$ cat src/rtl/pc_fetch_sequencer_pkg.sv
// Shared encodings for the fetch sequencer: PC mux selects and FSM states.
package pc_fetch_sequencer_pkg;

  localparam logic [1:0] SEL_SEQ  = 2'd0;
  localparam logic [1:0] SEL_BR   = 2'd1;
  localparam logic [1:0] SEL_JMP  = 2'd2;
  localparam logic [1:0] SEL_HOLD = 2'd3;

  typedef enum logic [1:0] {
    ST_IDLE  = 2'd0,
    ST_REQ   = 2'd1,
    ST_ISSUE = 2'd2,
    ST_ERR   = 2'd3
  } state_e;

  // A taken branch outranks a jump resolved in the same cycle.
  function automatic logic [1:0] redirect_sel(input logic br_taken);
    return br_taken ? SEL_BR : SEL_JMP;
  endfunction

endpackage

$ cat src/rtl/pc_fetch_sequencer_wait_timer.sv
// Saturating memory-wait counter; expire_o is combinational and flags the increment that reaches all-ones.
// Clear takes priority over increment; no backpressure.
module fetch_wait_timer #(
  parameter int WAIT_W = 4
) (
  input  logic clk,
  input  logic rst_n,
  input  logic clr_i,
  input  logic inc_i,
  output logic expire_o
);

  localparam logic [WAIT_W-1:0] CNT_MAX = '1;

  logic [WAIT_W-1:0] cnt_q;
  logic [WAIT_W-1:0] cnt_d;

  always_comb begin
    cnt_d = cnt_q;
    if (clr_i) begin
      cnt_d = '0;
    end else if (inc_i && (cnt_q != CNT_MAX)) begin
      cnt_d = cnt_q + 1'b1;
    end
  end

  assign expire_o = inc_i & ~clr_i & (cnt_q == (CNT_MAX - 1'b1));

  always_ff @(posedge clk or negedge rst_n) begin
    if (!rst_n) begin
      cnt_q <= '0;
    end else begin
      cnt_q <= cnt_d;
    end
  end

endmodule

$ cat src/rtl/pc_fetch_sequencer.sv
// Fetch controller: drives the PC mux select, imem req/ack and decode valid/ready; pc_sel/flush are same-cycle.
// Decode backpressure (ready low or stall) holds the offered instruction and the PC.
module pc_fetch_sequencer
  import pc_fetch_sequencer_pkg::*;
#(
  parameter int WAIT_W = 4
) (
  input  logic       clk,
  input  logic       reset,
  output logic       imem_req,
  input  logic       imem_ack,
  output logic       instr_valid,
  input  logic       decode_ready,
  input  logic       stall,
  input  logic       branch_valid,
  input  logic       branch_taken,
  input  logic       jump_valid,
  output logic [1:0] pc_sel,
  output logic       flush,
  output logic       imem_err
);

  state_e state_q;
  state_e state_d;
  logic   drop_q;
  logic   drop_d;
  logic   br_take;
  logic   redirect;
  logic   tmr_clr;
  logic   tmr_inc;
  logic   expire;

  assign br_take  = branch_valid & branch_taken;
  assign redirect = br_take | jump_valid;

  assign tmr_inc = (state_q == ST_REQ) & ~imem_ack;
  assign tmr_clr = (state_q != ST_REQ) | imem_ack;

  fetch_wait_timer #(
    .WAIT_W(WAIT_W)
  ) u_wait_timer (
    .clk     (clk),
    .rst_n   (reset),
    .clr_i   (tmr_clr),
    .inc_i   (tmr_inc),
    .expire_o(expire)
  );

  always_comb begin
    state_d = state_q;
    drop_d  = drop_q;
    pc_sel  = SEL_HOLD;
    flush   = 1'b0;

    if ((state_q != ST_ERR) && redirect) begin
      pc_sel = redirect_sel(br_take);
      flush  = 1'b1;
    end

    case (state_q)
      ST_IDLE: begin
        state_d = ST_REQ;
        drop_d  = 1'b0;
      end
      ST_REQ: begin
        if (imem_ack) begin
          // Response for a stale PC is dropped; req stays up as the new PC's request.
          drop_d = 1'b0;
          if (!drop_q && !redirect) begin
            state_d = ST_ISSUE;
          end
        end else begin
          if (redirect) begin
            drop_d = 1'b1;
          end
          if (expire) begin
            state_d = ST_ERR;
          end
        end
      end
      ST_ISSUE: begin
        if (redirect) begin
          state_d = ST_REQ;
        end else if (decode_ready && !stall) begin
          pc_sel  = SEL_SEQ;
          state_d = ST_REQ;
        end
      end
      ST_ERR: begin
        state_d = ST_ERR;
      end
      default: begin
        state_d = ST_IDLE;
      end
    endcase

    if (!reset) begin
      pc_sel = SEL_HOLD;
      flush  = 1'b0;
    end
  end

  always_ff @(posedge clk or negedge reset) begin
    if (!reset) begin
      state_q <= ST_IDLE;
      drop_q  <= 1'b0;
    end else begin
      state_q <= state_d;
      drop_q  <= drop_d;
    end
  end

  assign imem_req    = (state_q == ST_REQ);
  assign instr_valid = (state_q == ST_ISSUE);
  assign imem_err    = (state_q == ST_ERR);

endmodule

$ cat config.mk
export PLATFORM = ihp-sg13g2
export DESIGN_NAME = pc_fetch_sequencer
export DESIGN_NICKNAME = d
export VERILOG_FILES = /design/src/rtl/pc_fetch_sequencer_pkg.sv /design/src/rtl/pc_fetch_sequencer_wait_timer.sv /design/src/rtl/pc_fetch_sequencer.sv
export SDC_FILE = /design/constraint.sdc
export NUM_CORES = 1
export LEC_CHECK = 0
export BUFFER_PORTS_ARGS = -buffer_cell sg13g2_buf_2
export CAP_MARGIN = 10
export CORE_AREA = 20 20 83 86
export CTS_BUF_LIST = sg13g2_buf_16
export DETAILED_ROUTE_END_ITERATION = 12
export DIE_AREA = 0 0 103 106
export SYNTH_ARGS = -nofsm -noshare
export SYNTH_HDL_FRONTEND = slang
export SYNTH_SLANG_ARGS = --single-unit
$ cat constraint.sdc
create_clock -name clk -period 1.45 [get_ports clk]
set_input_delay 0.145 -clock clk [delete_from_list [all_inputs] [get_ports clk]]
set_output_delay 0.145 -clock clk [all_outputs]
set_load 0.01 [all_outputs]
==> impl_metrics.toml, run 1 <==
[clocking]
insertion_delay_ns = 0.12
clk_pin_slew_worst_paths_ns = 0.02
cts_buffer_depth = 2
post-cts-setup-buffers = 0
cts_max_level = 1
clock_sink_count = 7
cts_resized = 0
postCtsHoldBufs = 0
numCtsBuffers = 3
cts_tree = "built"
clock-root-buffer = "buf_16"

[timing]
rsz0062_at_grt = "no"
max_freq_mhz = 1086
finalCritPeriodShare = 0.6350
drv_fanout = 0
worst_pin_slew_ns = 0.1970
setup_violations = 0
slew_headroom = 0.9214
hold_viol = 0
finClkSkew_ns = 0.0004263
min_period_ns = 0.9208
setup_tns_ns = 0
slew_violations = 0

[routing]
vias = 363
drt-total-wl_um = 1426
first_iter_violations = 16
wl_per_cell_um = 21.61
viasPerCell = 5.500
route.detailed.drc = 0
dr.pass1.iters = 4
postRouteAntennaNets = 0

[finish]
final_nets = 75
area_growth_pct = 36.75
mostFrequentLayoutCells = "13 x buf_2, 7 x inv_1, 7 x dfrbpq_1"
multiInputGateArea_um2 = 350.2
antenna_cells = 0
seqCellArea_um2 = 342.9
drive_above_1_share = 0.3182
layout_commonest_cell = "buf_2"
nFillCells = 258
design_area_um2 = 992.5

[setup_path]
crit_required_ns = 1.31
end_kind = "primary output"
cp.arrival_ns = 0.78
start_kind = "register"
reg2reg_setup_slack_ns = 0.72
crit_fanout = 6
timing.rr.start = "state_q[0]$_DFFE_PN0P_"
critPathKind = "reg -> out"
ff2ff_path_depth = 3
worstReg2RegEnd = "u_wait_timer.cnt_q[2]$_DFFE_PN0P_"

[place]
place_area_um2 = 851.0
io_buffers = 13
globalplace.congestion = 0.5703
dp_hpwl_um = 1195

[pwr]
p_leak_nw = 179.5
ir_worst_vdd_v = 0.005706
power.density_nw_per_um2 = 676.4

[synthesis]
synth_area_um2 = 725.8
ys_ff_latch = 7
seq_area_frac_synth = 0.4725
syn_inst = 48
synth.net_count = 56
syn_avg_cell_area_um2 = 15.12
synth_top_area_share = 0.4725
synth_warnings = 1
netlist_top_cells_area = "dfrbpq_1 47%, nand3b_1 5.3%, a21oi_1 5.0%"
yosysTopAreaCell = "dfrbpq_1"
synth_cell_types = 17

[die]
fp.dieArea_um2 = 10920
fp.dieW_um = 103
core_area_um2 = 3774
tapcell.inserted = 0
rows = 16
start_util = 0.1923
die-height_um = 106
top_level_ports = 14

[global_routing]
grt_pass1_vias = 409
grt_use_total = 0.02061
antenna_found_initial = 0
overflow = 0
grt_first_pass_wirelength_um = 2325
grt_start_max_net_pins = 9

[min_path]
holdPathEnd = "state_q[0]$_DFFE_PN0P_"
min_path_cells = 3
hp-class = "in -> reg"
min_from = "jump_valid"

[outcome]
status = "complete, no violations"

[job]
max_cap_violations = 0
synth_stat cells, drive strengths merged:
master and count:
a21oi 5, and3 1, dfrbpq 7, inv 6, nand2 5, nand2b 2
nand3 2, nand3b 3, nand4 3, nor2 3, nor2b 3, nor3 4
o21ai 4
power by group:
part           switching, mW  internal (mW)
logic                 0.0160         0.0121
clock network         0.0708          0.302
registers            0.00310          0.267
critical path, cell delays in order (launching register included):
cell and delay (ns):
dfrbpq_1 0.22, nand3b_1 0.13, nand2b_1 0.06, nand4_1 0.12, buf_2 0.11
cell type report:
cell class / count / area share
Multi-Input combinational cell: 35 / 0.3528
Sequential cell: 7 / 0.3455
Clock buffer: 3 / 0.1371
Timing Repair Buffer: 14 / 0.1261
Inverter: 6 / 0.03291
Clock inverter: 1 / 0.005484
metrics by stage:
stage          hold slack, ns  power (mW)  worst slack (ns)  std cells    util
3_5_place_dp           0.2958      0.3003            0.6115         62  0.2255
5_1_grt                0.2719      0.6872            0.4431         66  0.2630
3_3_place_gp           0.2862      0.2986            0.6391         62  0.2255
6_report               0.2613      0.6713            0.5292         66  0.2630
2_1_floorplan          0.2420      0.2847            0.7730         48       -
4_1_cts                0.2614      0.6771            0.5103         66  0.2630
worst max path at each step:
stage | start | cells past startpoint | to
after floorplan | state_q[0]$_DFFE_PN0P_ | 3 | state_q[0]$_DFFE_PN0P_
after CTS | state_q[1]$_DFFE_PN0P_ | 4 | pc_sel[0]
after detailed placement | reset | 5 | pc_sel[1]
final | state_q[1]$_DFFE_PN0P_ | 4 | pc_sel[0]
after global routing | state_q[1]$_DFFE_PN0P_ | 4 | pc_sel[0]
after global placement | reset | 5 | pc_sel[1]
sequential cells by signal (all words and copies together) (netlist names):
register / cells
u_wait_timer.cnt_q: 4
drop_q: 1
state_q: 2
logic make-up after synthesis:
| kind of cell | Yosys count | share of synthesized area |
|---|---|---|
| AO/OA/AOI/OAI | 9 | 0.1200 |
| buffers and inverters | 6 | 0.04500 |
| flip-flops | 7 | 0.4725 |
| AND/OR/NAND/NOR | 26 | 0.3625 |
per-layer routing:
layer   part of all wire  wire [µm]  track usage
Metal5                 0          0            0
Metal4            0.0035          5            0
Metal3              0.46        657      0.03752
Metal2              0.54        763      0.04598
No activity file was read; power rests on OpenSTA's default activity.
==> inputs of run 2 (changes only) <==
==> constraint.sdc (replaced) <==
create_clock -name clk -period 0.9 [get_ports clk]
set_input_delay 0.09 -clock clk [delete_from_list [all_inputs] [get_ports clk]]
set_output_delay 0.09 -clock clk [all_outputs]
set_load 0.01 [all_outputs]
==> run 2 against run 1 <==
Effect of this change: total power rose by 62%; die area did not move; global-route usage rose by 0.077 points; sequential power rose by 61%; highest routed layer is now Metal3; final area rose by 0.18%.
==> impl_metrics.toml, run 2 (synthesis gave the netlist of run 1 again) <==
[finish]
antenna_cells = 0
final_nets = 75
largest_reg_flops = 4
mostFrequentLayoutCells = "13 x buf_2, 7 x inv_1, 6 x dfrbpq_1"
layout_commonest_cell = "buf_2"
top_regs = "u_wait_timer.cnt_q x4, state_q x2, drop_q x1"
design_area_um2 = 994.3
area_growth_pct = 37.00
fin_cells = 66
largest-register = "u_wait_timer.cnt_q"
drive_above_1_share = 0.3333

[setup_path]
reg2reg_setup_slack_ns = 0.19
crit_required_ns = 0.81
crit_end = "pc_sel[0]"
ff2ff_path_depth = 3
end_kind = "primary output"
crit_fanout = 6
critPathKind = "reg -> out"
timing.rr.start = "state_q[0]$_DFFE_PN0P_"
crit_start = "state_q[1]$_DFFE_PN0P_"
start_kind = "register"
worstReg2RegEnd = "u_wait_timer.cnt_q[2]$_DFFE_PN0P_"
cp.arrival_ns = 0.74

[global_routing]
antenna_found_initial = 0
grt_pass1_vias = 400
overflow = 0
grt_use_total = 0.02139
grt_first_pass_wirelength_um = 2376
grt_start_max_net_pins = 7

[routing]
first_iter_violations = 18
drt-total-wl_um = 1447
wl_per_cell_um = 21.92
postRouteAntennaNets = 0
wl_metal4_um = 0
vias = 381
wl_metal2_um = 764
dr_wl_metal3_um = 683
dr.pass1.iters = 2
route.detailed.drc = 0
viasPerCell = 5.773

[timing]
max_freq_mhz = 1205
slew_headroom = 0.9310
slew_violations = 0
rsz0062_at_grt = "no"
drv_fanout = 0
hold_viol = 0
min_period_ns = 0.8302
finalCritPeriodShare = 0.9224
setup_tns_ns = 0
setup_violations = 0
worst_pin_slew_ns = 0.1730
finClkSkew_ns = 0.0009864

[die]
rows = 16
die-height_um = 106
fp.dieArea_um2 = 10920
fp.dieW_um = 103
top_level_ports = 14
core_area_um2 = 3774
start_util = 0.1923
tapcell.inserted = 0

[clocking]
numCtsBuffers = 3
insertion_delay_ns = 0.12
postCtsHoldBufs = 0
cts_buffer_depth = 2
cts_resized = 0
clock_sink_count = 7
cts_tree = "built"
cts_max_level = 1
clock-root-buffer = "buf_16"
clk_pin_slew_worst_paths_ns = 0.02
post-cts-setup-buffers = 0

[place]
io_buffers = 13
dp_hpwl_um = 1173
place_area_um2 = 851.0
globalplace.congestion = 0.5684
place_inst = 62

[pwr]
p_leak_nw = 179.9
ir_worst_vdd_v = 0.007073
power.density_nw_per_um2 = 1096

[min_path]
hp-class = "in -> async"

[job]
max_cap_violations = 0

[outcome]
status = "complete, no violations"
[run 2: where the power goes]
part           switching [mW]  internal [mW]
sequential            0.00457          0.430
combinational          0.0255         0.0195
clock                   0.122          0.487
[run 2: critical path, stage by stage, from the launching register on]
cell      delay [ns]
dfrbpq_2        0.21
nand3b_1        0.12
nand2b_1        0.06
nand4_1         0.12
buf_2           0.11
[run 2: per-stage QoR]
stage	utilization	setup slack [ns]	total power, mW	hold WS, ns
after CTS	0.2630	0.01286	1.097	0.1434
after detailed placement	0.2255	0.1503	0.4821	0.2709
after floorplan	-	0.2230	0.4587	0.1870
after global placement	0.2255	0.1624	0.4818	0.2707
final	0.2635	0.06980	1.089	0.1504
after global routing	0.2635	0.01004	1.123	0.1474
[run 2: cell type report]
type,count,area [µm²]
multi-input cells,35,350.2
flip-flops and latches,7,344.7
clock inverters,1,5.443
clock buffers,3,136.1
fillers,259,2780
repair buffers,14,125.2
inverters,6,32.66
[run 2: layer usage]
layer,up-vias,part of all wire,global-route usage
Metal4,0,0,0
Metal1,208,-,-
Metal2,173,0.53,0.05149
Metal5,-,0,0
Metal3,0,0.47,0.03621
[run 2: worst min-delay path by stage]
stage               cells after the start                      to
floorplan                               0      drop_q$_DFFE_PN0P_
global placement                        1  state_q[1]$_DFFE_PN0P_
detailed placement                      1  state_q[1]$_DFFE_PN0P_
CTS                                     1  state_q[1]$_DFFE_PN0P_
global route                            1  state_q[1]$_DFFE_PN0P_
finish                                  1  state_q[1]$_DFFE_PN0P_
==> inputs of run 3 (changes only) <==
==> constraint.sdc (replaced) <==
create_clock -name clk -period 0.9 [get_ports clk]
set_input_delay 0.09 -clock clk [delete_from_list [all_inputs] [get_ports clk]]
set_output_delay 0.09 -clock clk [all_outputs]
set_load 0.005 [all_outputs]
==> run 3 against run 2 <==
Effect of this change: critical path type unchanged; first-iteration DRC count rose by 11%; flip-flop and latch count did not move; clock power barely moved.
==> impl_metrics.toml, run 3 (synthesis gave the netlist of run 1 again) <==
[outcome]
status = "complete, no violations"

[timing]
finalCritPeriodShare = 0.8996
setup_tns_ns = 0
setup_violations = 0
worst_pin_slew_ns = 0.1673
min_period_ns = 0.8097
max_freq_mhz = 1235
finClkSkew_ns = 0.0006929
slew_violations = 0
hold_ws_ns = 0.1519
slew_headroom = 0.9333
hold_viol = 0
rsz0062_at_grt = "no"
drv_fanout = 0

[global_routing]
overflow = 0
grt_use_total = 0.01975
grt_first_pass_wirelength_um = 2217
grt_pass1_vias = 387
grt_start_max_net_pins = 7
antenna_found_initial = 0

[finish]
seqCellArea_um2 = 344.7
antenna_cells = 0
largest_reg_flops = 4
utilization = 0.2635
final_nets = 75
top_regs = "u_wait_timer.cnt_q x4, state_q x2, drop_q x1"
nFillCells = 268
mostFrequentLayoutCells = "13 x buf_2, 7 x inv_1, 6 x dfrbpq_1"
drive_above_1_share = 0.3333
area_growth_pct = 37.00
largest-register = "u_wait_timer.cnt_q"
fin_cells = 66
multiInputGateArea_um2 = 350.2
layout_commonest_cell = "buf_2"

[die]
fp.dieArea_um2 = 10920
top_level_ports = 14
die-height_um = 106
start_util = 0.1923
tapcell.inserted = 0
core_area_um2 = 3774
fp.dieW_um = 103
rows = 16

[routing]
drt-total-wl_um = 1370
route.detailed.drc = 0
viasPerCell = 5.273
first_iter_violations = 20
postRouteAntennaNets = 0
dr.pass1.iters = 2
vias = 348
wl_per_cell_um = 20.76

[setup_path]
reg2reg_setup_slack_ns = 0.20
cp.arrival_ns = 0.72
critPathMaxStageDelay_ns = 0.21
crit_required_ns = 0.81
path_cells = "nand3b_1 -> nand2b_1 -> nand4_1 -> buf_2"
critPathKind = "reg -> out"
end_kind = "primary output"
start_kind = "register"
cp_slowest_cell = "dfrbpq_2"
crit_fanout = 6

[clocking]
clock_sink_count = 7
numCtsBuffers = 3
post-cts-setup-buffers = 0
cts_tree = "built"
cts_max_level = 1
clock-root-buffer = "buf_16"
insertion_delay_ns = 0.12
cts_buffer_depth = 2
clk_pin_slew_worst_paths_ns = 0.02
postCtsHoldBufs = 0
cts_resized = 0

[pwr]
power.density_nw_per_um2 = 1092
p_leak_nw = 178.3
ir_worst_vdd_v = 0.004380

[job]
max_cap_violations = 0

[place]
place_inst = 62
dp_hpwl_um = 1132
io_buffers = 13
globalplace.congestion = 0.5680

[min_path]
hp-class = "in -> async"
-- run 3: metal layers --
metal	up-vias	GRT usage	routed length (µm)
Metal5	-	0	0
Metal4	0	0	0
Metal3	0	0.03654	650
Metal2	141	0.04322	720
Metal1	207	-	-
-- run 3: path summary, 6_finish.rpt --
| path | start | to | depth (start not counted) |
|---|---|---|---|
| max in group asynchronous | reset | u_wait_timer.cnt_q[2]$_DFFE_PN0P_ | 2 |
| max | state_q[1]$_DFFE_PN0P_ | pc_sel[0] | 4 |
| min in group clk | jump_valid | state_q[0]$_DFFE_PN0P_ | 3 |
| min | reset | state_q[1]$_DFFE_PN0P_ | 1 |
| max reg2reg | state_q[0]$_DFFE_PN0P_ | u_wait_timer.cnt_q[1]$_DFFE_PN0P_ | 3 |
| min reg2reg | drop_q$_DFFE_PN0P_ | drop_q$_DFFE_PN0P_ | 2 |
-- run 3: critical path, delay by kind of cell (launching register included) --
kind / cells / cell delay [ns]
buffers and inverters: 1 / 0.11
and+or+nand+nor: 3 / 0.28
DFF: 1 / 0.21
-- run 3: report_power, final --
| group | switching, mW | total (mW) | internal [mW] |
|---|---|---|---|
| combinational | 0.0248 | 0.0443 | 0.0195 |
| clock | 0.119 | 0.606 | 0.487 |
| sequential | 0.00478 | 0.435 | 0.430 |
| total | 0.148 | 1.09 | 0.937 |
-- run 3: stage by stage --
| stage | area, µm² | power, mW | setup WS, ns |
|---|---|---|---|
| after floorplan | 725.8 | 0.4587 | 0.2524 |
| after global placement | 851.0 | 0.4823 | 0.1707 |
| final | 994.3 | 1.085 | 0.09035 |
| after CTS | 992.5 | 1.091 | 0.009673 |
| after global routing | 994.3 | 1.112 | 0.00005002 |
| after detailed placement | 851.0 | 0.4821 | 0.1453 |
-- run 3: layout make-up --
class | instances | share of cell area
timing repair buffer | 14 | 0.1259
multi-input combinational | 35 | 0.3522
sequential | 7 | 0.3467
clock inverter | 1 | 0.005474
clock buffer | 3 | 0.1369
inverter | 6 | 0.03285
